## src/rtl/ucode_sequencer.sv

```systemverilog
// ucode_sequencer
//   Microcode T-state sequencer. It fetches an instruction word from the bus at T=1.
//   It then steps through T-states until the microcode ROM returns an all-zero word,
//   or until T=7, at which point the instruction retires.
//   A halt request is only taken at an instruction boundary.
//
// Optional feature macro: INSTR_COUNT_EN
//   When defined, the block adds a 16-bit retired-instruction counter and its port.
//
// Ports
//   clk        in   system clock, rising edge
//   reset      in   synchronous active-high reset
//   stall      in   memory/bus not ready; freezes sequencing (RUN only)
//   halt       in   halt request, taken at end of instruction
//   bus[15:0]  in   instruction word, latched at T=1
//   uinstr     in   microinstruction from ROM for (instr, T)
//   T[2:0]     out  current T-state
//   instr      out  instruction register
//   running    out  1 in RUN, 0 in HALTED
//   instr_done out  one-cycle pulse after each retired instruction
//   retired    out  retired count (INSTR_COUNT_EN only)
module ucode_sequencer (
    input  logic        clk,
    input  logic        reset,
    input  logic        stall,
    input  logic        halt,
    input  logic [15:0] bus,
    input  logic [15:0] uinstr,
    output logic [2:0]  T,
    output logic [15:0] instr,
    output logic        running,
    output logic        instr_done
`ifdef INSTR_COUNT_EN
    ,
    output logic [15:0] retired
`endif
);

    typedef enum logic {RUN = 1'b1, HALTED = 1'b0} state_t;

    state_t      state, state_n;
    logic [2:0]  t_n;
    logic [15:0] instr_n;
    logic        done_n;
    logic        end_instr;
`ifdef INSTR_COUNT_EN
    logic [15:0] retired_n;
`endif

    // The RUN encoding is 1, so running is the state flop itself.
    assign running = (state == RUN);

    // The fetch at T=0/1 always completes, so the zero-word end test only applies from T=2.
    assign end_instr = (state == RUN) && !stall && (T >= 3'd2) &&
                       ((uinstr == 16'h0000) || (T == 3'd7));

    always_comb begin
        state_n = state;
        t_n     = T;
        instr_n = instr;
        done_n  = 1'b0;
`ifdef INSTR_COUNT_EN
        retired_n = retired;
`endif
        if (state == HALTED) begin
            // In HALTED, stall is ignored.
            t_n = 3'd0;
            if (!halt) state_n = RUN;
        end else if (stall) begin
            // Everything holds while stalled.
        end else if (end_instr) begin
            t_n     = 3'd0;
            done_n  = 1'b1;
            state_n = halt ? HALTED : RUN;
`ifdef INSTR_COUNT_EN
            retired_n = retired + 16'd1;
`endif
        end else begin
            if (T == 3'd1) instr_n = bus;
            t_n = T + 3'd1;
        end
    end

    always_ff @(posedge clk) begin
        if (reset) begin
            state      <= RUN;
            T          <= 3'd0;
            instr      <= 16'h0000;
            instr_done <= 1'b0;
`ifdef INSTR_COUNT_EN
            retired    <= 16'h0000;
`endif
        end else begin
            state      <= state_n;
            T          <= t_n;
            instr      <= instr_n;
            instr_done <= done_n;
`ifdef INSTR_COUNT_EN
            retired    <= retired_n;
`endif
        end
    end

endmodule

```

## config.mk

```make
export PLATFORM = ihp-sg13g2
export DESIGN_NAME = ucode_sequencer
export DESIGN_NICKNAME = d
export VERILOG_FILES = /design/src/rtl/ucode_sequencer.sv
export SDC_FILE = /design/constraint.sdc
export NUM_CORES = 1
export LEC_CHECK = 0
export BUFFER_PORTS_ARGS = -buffer_cell sg13g2_buf_2
export CAP_MARGIN = 20
export CORE_MARGIN = 17
export CORE_UTILIZATION = 35
export DETAILED_ROUTE_END_ITERATION = 8
export GPL_TIMING_DRIVEN = 0
export HOLD_SLACK_MARGIN = 0.15
export PLACE_DENSITY_LB_ADDON = 0.08
export SYNTH_ARGS = -nofsm -noshare
export SYNTH_HDL_FRONTEND = slang
export SYNTH_SLANG_ARGS = --single-unit
```

## constraint.sdc

```tcl
create_clock -name clk -period 1.1 [get_ports clk]
set_input_delay 0.275 -clock clk [delete_from_list [all_inputs] [get_ports clk]]
set_output_delay 0.275 -clock clk [all_outputs]
set_load 0.005 [all_outputs]
```

==> results.toml, run 1 <==
[outcome]
status = "completed"

[critical_path]
timing.rr.start = "running$_SDFF_PP1_"
path_max_fanout = 8
worst_setup_path_start_kind = "register"
critPathArrivalTime_ns = 1.06
cp_top_family = "simple AND/OR/NAND/NOR gates"
reg2reg_slack_ns = 0.10
cp_slowest_cell = "dfrbpq_2"
critPathMostFrequentCell = "buf_8"
worstRegToRegCells = 7
worstReg2RegEnd = "instr[0]$_SDFFE_PP0P_"
criticalPathCategory = "reg -> reg"
end_kind = "register"
cp.required_ns = 1.16
path_cells = "nor2b_2 -> and3_1 -> buf_8 -> buf_8 -> buf_4 -> nand2_1 -> a21oi_1"
worst-path-buf-inv = 3
critPathMaxStageDelay_ns = 0.20

[place]
dp_cells = 185
placed_cell_area_sq_um = 2500
place_ws_ns = -0.180
port_buffers = 55
hpwl_um = 3380
gp_congestion = 0.468

[drt]
drt-pass1-iter-count = 4
num_vias = 913
detail_route.wl_per_cell_um = 20.6
antenna_left = 0
viasPerCell = 4.73
drc_errors = 0
wl_um = 3980
drt_iter0_drc = 40

[power_and_ir_drop]
irDropWorstVdd_mv = 2.93
totalPowerFinal_mw = 1.56
leakage_nw = 149
powerDensity_nw_per_um2 = 595

[final_layout]
layout.cells.non_filler = 193
layout-drive-gt1-share_pct = 39.4
utilization_pct = 53.8
fillers = 304
area_growth_pct = 43.5
most-common-layout-cells = "57 x buf_2, 34 x nand2_1, 21 x tiehi"
final_cell_area_sq_um = 2620
layout_commonest_cell = "buf_2"
antenna_cells = 0
final_nets = 228

[clock_tree]
max-clock-path-buffers = 2
cts_htree_levels = 2
cts_buffers = 5
cts_hold_buf = 0
root_buffer = "buf_4"
cts_sinks = 21
cts_tree = "done"
path_clk_slew_ns = 0.04
clk_latency_ns = 0.19

[sta]
setup_tns_ns = 0
setup_violations = 0
max-slew-margin-rel_pct = 89.2
fin_ws_ns = 0.101
fin_crit_ns = 0.999
finalMaxSlewViolations = 0
hold_violations = 0
timing.fmax_ghz = 1.00
hold_slack_ns = 0.222
drv_fanout = 0
max_slew.worst_pin.slew_ns = 0.271
fin_skew_ns = 0.00144
rsz0062_at_grt = "false"
fin_crit_sh_pct = 90.8

[floorplan]
taps = 0
die_h_um = 106
start_util_pct = 37.5
design.die.area_sq_um = 11300
core_region_area_sq_um = 4870
die_w_um = 106
io_pins = 57
row_count = 18

[grt]
antenna_found_initial = 0
grt-ovfl-total = 0
grt_usage_pct = 5.24
grt_max_degree = 9
grt_pass1_wl_um = 6280
grt_pass1_vias = 964

[hold_path]
hold_depth = 2
hold_class = "in -> reg"
holdPathEnd = "instr[9]$_SDFFE_PP0P_"
hp-start = "reset"

[synth]
syn_area_per_cell_sq_um = 17.2
netlist_top_cells_area = "dfrbpq_1 56%, nand2_1 14%, a21oi_1 8.5%"
yosysTopAreaCellShare_pct = 56.4
ys_ff_latch = 21
synth_area_sq_um = 1820
yosys_warnings = 1
yosysSeqAreaShare_pct = 56.4
synth_cell_type_count = 22
netlist_instances = 106
synth_area_leader_cell = "dfrbpq_1"

[run]
drv_cap = 0
[cell type report]
| class | count | area (sq um) | share of cell area, % |
|---|---|---|---|
| flip-flops and latches | 21 | 1030 | 39.5 |
| multi-input cells | 77 | 713 | 27.3 |
| repair buffers | 59 | 537 | 20.5 |
| tie cells | 21 | 152 | 5.83 |
| plain buffers | 6 | 85.3 | 3.26 |
| clock buffers | 5 | 72.6 | 2.77 |
| clock inverters | 3 | 16.3 | 0.624 |
| inverters | 1 | 5.44 | 0.208 |
[cell usage after synthesis]
| cell type | number |
|---|---|
| nor2_1 | 5 |
| nor2b_1 | 4 |
| a21oi_2 | 1 |
| nand4_1 | 1 |
| o21ai_1 | 2 |
| nor3_1 | 1 |
| xnor2_1 | 1 |
| dfrbpq_1 | 21 |
| nand3_1 | 2 |
| nand2_1 | 34 |
| a21oi_1 | 17 |
| nor4_2 | 4 |
| buf_2 | 1 |
| buf_4 | 2 |
| nand2b_1 | 2 |
| buf_1 | 2 |
| buf_8 | 1 |
| a22oi_1 | 1 |
| and3_1 | 1 |
| tiehi | 1 |
| inv_1 | 1 |
| mux2_1 | 1 |
[sequential cells by signal, indices dropped and copies added, names as in the netlist]
register	flops
instr	16
T	3
running	1
instr_done	1
[worst max path at each step]
stage	from	depth (start not counted)	endpoint	slack, ns
detailed placement	stall	8	instr[0]$_SDFFE_PP0P_	-0.18
finish	running$_SDFF_PP1_	7	instr[0]$_SDFFE_PP0P_	0.10
global placement	uinstr[9]	5	instr_done$_SDFF_PP0_	-0.02
CTS	T[1]$_SDFFE_PP0N_	7	instr[4]$_SDFFE_PP0P_	0.004
floorplan	uinstr[9]	4	T[0]$_SDFFE_PP0N_	0.16
global route	running$_SDFF_PP1_	7	instr[0]$_SDFFE_PP0P_	0.007
[per-layer routing]
metal	track usage [%]	share of wire (%)	routed length, um
Metal2	13.8	61	2430
Metal3	7.88	39	1550
Metal4	0	0.13	5
Metal5	0	0	0
[cell families (layout without fill, tap and decap cells)]
| logic type | Yosys count | count (layout) | synth area share, % |
|---|---|---|---|
| muxes | 1 | 1 | 0.995 |
| buffers and inverters | 7 | 74 | 4.48 |
| AOI/OAI and AO/OA | 21 | 21 | 10.8 |
| DFF | 21 | 21 | 56.4 |
| xor gates and xnor gates | 1 | 1 | 0.796 |
| other | 1 | 21 | 0.398 |
| and+or+nand+nor | 54 | 54 | 26.1 |
[power by group]
| part | internal [mW] | switching, mW |
|---|---|---|
| clock | 0.175 | 0.170 |
| sequential | 1.06 | 0.0117 |
| combinational | 0.0755 | 0.0630 |
[what timing repair did]
| item | 4_1_cts | 5_1_grt |
|---|---|---|
| pin swaps | 0 | 1 |
| setup endpoints to repair | 8 | 8 |
| gates resized for setup | 3 | 6 |
| setup buffers | 0 | 0 |
Note: power is estimated with default switching activity, not from simulation.
==> inputs of run 2 (changes only) <==
Settings changed: ABC_AREA set to 1.
==> run 2 against run 1 <==
Compared with the run above: clock skew is 0.00055 ns higher; worst hold slack better by 0.012 ns; critical path depth stayed put; first-iteration DRC count is 30% lower; clock power hardly changed; cell count is 6.2% higher; combinational power is 22% higher; critical path type unchanged; largest power group unchanged.
==> results.toml, run 2 <==
[drt]
routed-wl-metal3_um = 1970
wl_metal2_um = 2120
viasPerCell = 4.53
drc_errors = 0
drt-pass1-iter-count = 4
num_vias = 928
dr_wl_metal4_um = 8
wl_um = 4100
antenna_left = 0
detail_route.wl_per_cell_um = 20.0
drt_iter0_drc = 28

[clock_tree]
root_buffer = "buf_4"
path_clk_slew_ns = 0.04
cts_buffers = 5
cts_sinks = 21
max-clock-path-buffers = 2
cts_htree_levels = 2
postCtsSetupBuffers = 0
clk_latency_ns = 0.19
cts_tree = "done"

[final_layout]
area_growth_pct = 41.9
most-common-layout-cells = "59 x buf_2, 22 x inv_1, 21 x tiehi"
fillers = 295
layout_commonest_cell = "buf_2"
layout-drive-gt1-share_pct = 42.4
utilization_pct = 53.7
largest_reg_flops = 16
regMostFlops = "instr"
top_regs = "instr (16), T (3)"
final_nets = 240
antenna_cells = 0

[sta]
rsz0062_at_grt = "false"
setup_violations = 0
max-slew-margin-rel_pct = 92.5
fin_crit_ns = 0.999
hold_violations = 0
max_slew.worst_pin.slew_ns = 0.187
setup_tns_ns = 0
fin_skew_ns = 0.00198
fin_crit_sh_pct = 90.8
drv_fanout = 0
timing.fmax_ghz = 1.00
hold_slack_ns = 0.235
finalMaxSlewViolations = 0
fin_ws_ns = 0.101

[power_and_ir_drop]
irDropWorstVdd_mv = 4.05
powerDensity_nw_per_um2 = 608
leakage_nw = 155

[critical_path]
critPathArrivalTime_ns = 1.07
cp.required_ns = 1.17
criticalPathCategory = "reg -> reg"
end_kind = "register"
worst_setup_path_start_kind = "register"
path_max_fanout = 8

[floorplan]
start_util_pct = 37.9
row_count = 18
taps = 0
die_h_um = 107
core_region_area_sq_um = 4930
io_pins = 57
design.die.area_sq_um = 11500
die_w_um = 107

[synth]
synth_area_leader_cell = "dfrbpq_1"
yosysTopAreaCellShare_pct = 55.1
yosysSeqAreaShare_pct = 55.1
syn_area_per_cell_sq_um = 16.0
yosys.cell_count.top_type = "dfrbpq_1"
netlist_instances = 117
synth_top_flop_cell = "dfrbpq_1"
ys_top_cells_by_count = "21 x dfrbpq_1, 19 x a21oi_1, 19 x inv_1, 19 x o21ai_1, 11 x nor2_2"
yosys_warnings = 1
synth_area_sq_um = 1870
synth_cell_type_count = 16
netlist_top_cells_area = "dfrbpq_1 55%, a21oi_1 9.2%, o21ai_1 9.2%"
ys_ff_latch = 21

[grt]
antenna_found_initial = 0
grt-ovfl-total = 0
grt_pass1_wl_um = 5980
grt_max_degree = 9
grt_usage_pct = 4.97
grt_pass1_vias = 998

[outcome]
status = "completed"

[place]
gp_congestion = 0.530
port_buffers = 56
hpwl_um = 3470
place_ws_ns = -0.104

[hold_path]
hold_class = "in -> reg"

[run]
drv_cap = 0
==> run 2: cell count changes after synthesis, sizes merged, moves of 2 or more <==
cell | previous run | this run
inv | 1 | 21
nand2 | 34 | 10
nand2b | 2 | 0
nand3 | 2 | 4
nor2 | 5 | 16
nor2b | 4 | 0
nor4 | 4 | 1
o21ai | 2 | 19
==> run 2: stage by stage <==
stage / power [mW] / area, sq um / instances
after floorplan: 1.18 / 2010 / 137
after global placement: 1.26 / 2520 / 193
after detailed placement: 1.27 / 2550 / 197
after CTS: 1.62 / 2640 / 205
after global routing: 1.67 / 2650 / 205
final: 1.61 / 2650 / 205
==> run 2: layout make-up <==
cell class / instances / area, sq um / share of cell area (%)
Sequential cell: 21 / 1030 / 38.9
Multi-Input combinational cell: 69 / 639 / 24.1
Timing Repair Buffer: 60 / 546 / 20.6
Tie cell: 21 / 152 / 5.75
Inverter: 21 / 122 / 4.59
Clock buffer: 5 / 72.6 / 2.74
Buffer: 5 / 70.8 / 2.67
Clock inverter: 3 / 16.3 / 0.616
==> run 2: per-layer routing <==
| layer | vias up | GRT usage [%] | part of all wire, % |
|---|---|---|---|
| Metal5 | - | 0 | 0 |
| Metal4 | 0 | 0 | 0.20 |
| Metal3 | 4 | 8.80 | 48 |
| Metal2 | 381 | 11.3 | 52 |
| Metal1 | 543 | - | - |
==> run 2: report_power, final <==
part	total, mW	internal [mW]	switching, mW
logic	0.169	0.0863	0.0828
clock network	0.347	0.175	0.172
registers	1.09	1.08	0.0144
total	1.61	1.34	0.269
==> run 2: repair_timing <==
item / in CTS / in global routing
endpoints found under the setup margin: 1 / 9
pin swaps: 0 / 1
hold buffers: 0 / 0
resized for setup: 1 / 3
==> run 2: path summary, 6_finish.rpt <==
kind | from | end | slack (ns) | depth (start not counted)
hold / removal | reset | instr_done$_SDFF_PP0_ | 0.23 | 2
setup / recovery | T[1]$_SDFFE_PP0N_ | instr[14]$_SDFFE_PP0P_ | 0.10 | 7
setup reg to reg | T[1]$_SDFFE_PP0N_ | instr[14]$_SDFFE_PP0P_ | 0.10 | 7
hold reg to reg | instr[1]$_SDFFE_PP0P_ | instr[1]$_SDFFE_PP0P_ | 0.29 | 2
==> run 2: cell families (layout without fill, tap and decap cells) <==
group | after synthesis | count (layout) | share of synthesized area (%)
flops | 21 | 21 | 55.1
other cells | 1 | 21 | 0.389
simple gates | 31 | 31 | 15.7
buf+inv | 26 | 94 | 10.3
compound gates | 38 | 38 | 18.5
==> run 2: worst max-delay path, cell delays in order (launching register included) <==
cell and delay [ns]:
dfrbpq_1 0.22, nor2_2 0.09, nand3_1 0.09, buf_2 0.12, buf_4 0.09, buf_2 0.12
o21ai_1 0.11, a21oi_1 0.05
==> inputs of run 3 (changes only) <==
Settings changed: CORE_UTILIZATION 35 to 48, CTS_BUF_LIST set to sg13g2_buf_8, SLEW_MARGIN set to 0.
==> run 3 against run 2 <==
Compared with the run above: flip-flop and latch count unchanged; worst hold slack improved by 0.048 ns; non-clock buffer count unchanged; register-to-register slack about the same; clock power increased by 54%; clock-buffer cell count unchanged; critical endpoint is now instr[11]$_SDFFE_PP0P_; largest cell class unchanged.
==> results.toml, run 3 (synthesis results as in run 2) <==
[floorplan]
die_h_um = 96.4
io_pins = 57
design.die.area_sq_um = 9290
row_count = 15
core_region_area_sq_um = 3510
taps = 0
start_util_pct = 53.2
die_w_um = 96.4

[power_and_ir_drop]
swShare_pct = 16.2
p_int_mw = 1.51
leakage_nw = 72.0
powerDensity_nw_per_um2 = 671
pwr-share-clk_pct = 29.7
p_comb_share_pct = 9.5
seq_power_share_pct = 60.9
p_sw_uw = 292
totalPowerFinal_mw = 1.80
irDropWorstVdd_mv = 4.74

[sta]
drv_fanout = 0
rsz0062_at_grt = "false"
timing.fmax_ghz = 0.993
setup_violations = 0
max-slew-margin-rel_pct = 93.1
fin_crit_sh_pct = 91.6
hold_violations = 0
max_slew.worst_pin.slew_ns = 0.173
fin_skew_ns = 0.00148
fin_crit_ns = 1.01
finalMaxSlewViolations = 0
setup_tns_ns = 0
hold_slack_ns = 0.283

[outcome]
status = "completed"

[critical_path]
worst_setup_path_start_kind = "register"
path_max_fanout = 8
worst-path-buf-inv = 4
critPathArrivalTime_ns = 1.03
cp_top_family = "buffers and inverters"
end_kind = "register"
critPathMostFrequentCell = "buf_2"
path_cells = "inv_4 -> nor2_2 -> nand3_1 -> buf_2 -> buf_4 -> buf_2 -> o21ai_1 -> a21oi_1"
cp.required_ns = 1.12
criticalPathCategory = "reg -> reg"
cp_slowest_cell = "dfrbpq_1"
critPathMaxStageDelay_ns = 0.23

[final_layout]
most-common-layout-cells = "61 x buf_2, 22 x inv_1, 21 x dfrbpq_1, 21 x tiehi"
final_cell_area_sq_um = 2690
top_regs = "instr (16), T (3)"
layout_commonest_cell = "buf_2"
area_growth_pct = 44.0
layout-drive-gt1-share_pct = 42.4
utilization_pct = 76.6
final_nets = 240
regMostFlops = "instr"
antenna_cells = 0
largest_reg_flops = 16

[drt]
detail_route.wl_per_cell_um = 20.5
drc_errors = 0
drt_iter0_drc = 38
wl_metal2_um = 2360
antenna_left = 0
dr_wl_metal4_um = 66
num_vias = 974
viasPerCell = 4.75
routed-wl-metal3_um = 1780
drt-pass1-iter-count = 4
wl_um = 4200

[grt]
grt_pass1_wl_um = 6590
grt-ovfl-total = 0
grt_usage_pct = 6.67
grt_pass1_vias = 1022
grt_max_degree = 9
antenna_found_initial = 0

[place]
placed_cell_area_sq_um = 2550
hpwl_um = 3590
gp_congestion = 0.514
port_buffers = 56

[run]
drv_cap = 0

[clock_tree]
cts_hold_buf = 0
root_buffer = "buf_8"
max-clock-path-buffers = 2
path_clk_slew_ns = 0.03
cts_htree_levels = 2
cts_sinks = 21
clk_latency_ns = 0.14
cts_buffers = 5
cts_tree = "done"
postCtsSetupBuffers = 0

[hold_path]
hold_class = "reg -> reg"
==> run 3: cell count changes in the layout (fill, tap and decap cells not counted) <==
cell / change
buf_4: -6
buf_8: +5
buf_2: +2
buf_1: -1
dfrbpq_1: +1
dfrbpq_2: -1
==> run 3: final timing paths <==
check	start	depth (start not counted)	endpoint	slack (ns)
max	running$_SDFF_PP1_	8	instr[11]$_SDFFE_PP0P_	0.09
min	instr[10]$_SDFFE_PP0P_	2	instr[10]$_SDFFE_PP0P_	0.28
max reg2reg	running$_SDFF_PP1_	8	instr[11]$_SDFFE_PP0P_	0.09
min reg2reg	instr[10]$_SDFFE_PP0P_	2	instr[10]$_SDFFE_PP0P_	0.28
==> run 3: cell type report <==
class	count	area, sq um
multi-input cells	69	639
flip-flops and latches	21	1030
tie cells	21	152
inverters	21	122
clock buffers	5	118
repair buffers	60	543
plain buffers	5	70.8
clock inverters	3	16.3
fillers	156	822
==> run 3: power groups by stage <==
stage | Sequential [mW] | Combinational [mW] | Clock, mW
finish | 1.10 | 0.171 | 0.535
global route | 1.10 | 0.191 | 0.578
CTS | 1.10 | 0.170 | 0.544
detailed placement | 1.11 | 0.169 | 0
global placement | 1.10 | 0.158 | 0
floorplan | 1.11 | 0.0699 | 0
==> run 3: metal layers <==
layer,vias up,global-route usage (%),share of wire [%]
Metal5,-,0,0
Metal1,544,-,-
Metal3,19,10.2,42
Metal4,0,0,1.6
Metal2,411,17.4,56
==> run 3: worst reg2reg max path, delay by kind of cell, from the launching register on <==
family	cells	stage delay, ns
buf+inv	4	0.37
flops	1	0.23
compound gates	2	0.16
simple gates	2	0.14
==> run 3: through the flow <==
stage / instances / setup WS (ns)
after global routing: 205 / 0.00580
after floorplan: 137 / 0.232
final: 205 / 0.0928
after CTS: 205 / 0.0253
after global placement: 193 / 0.0999
after detailed placement: 197 / -0.0758
==> run 3: what timing repair did <==
action | 4_1_cts | 5_1_grt
endpoints found under the setup margin | 0 | 12
endpoints found under the hold margin | 0 | 0
resized for setup | 0 | 3
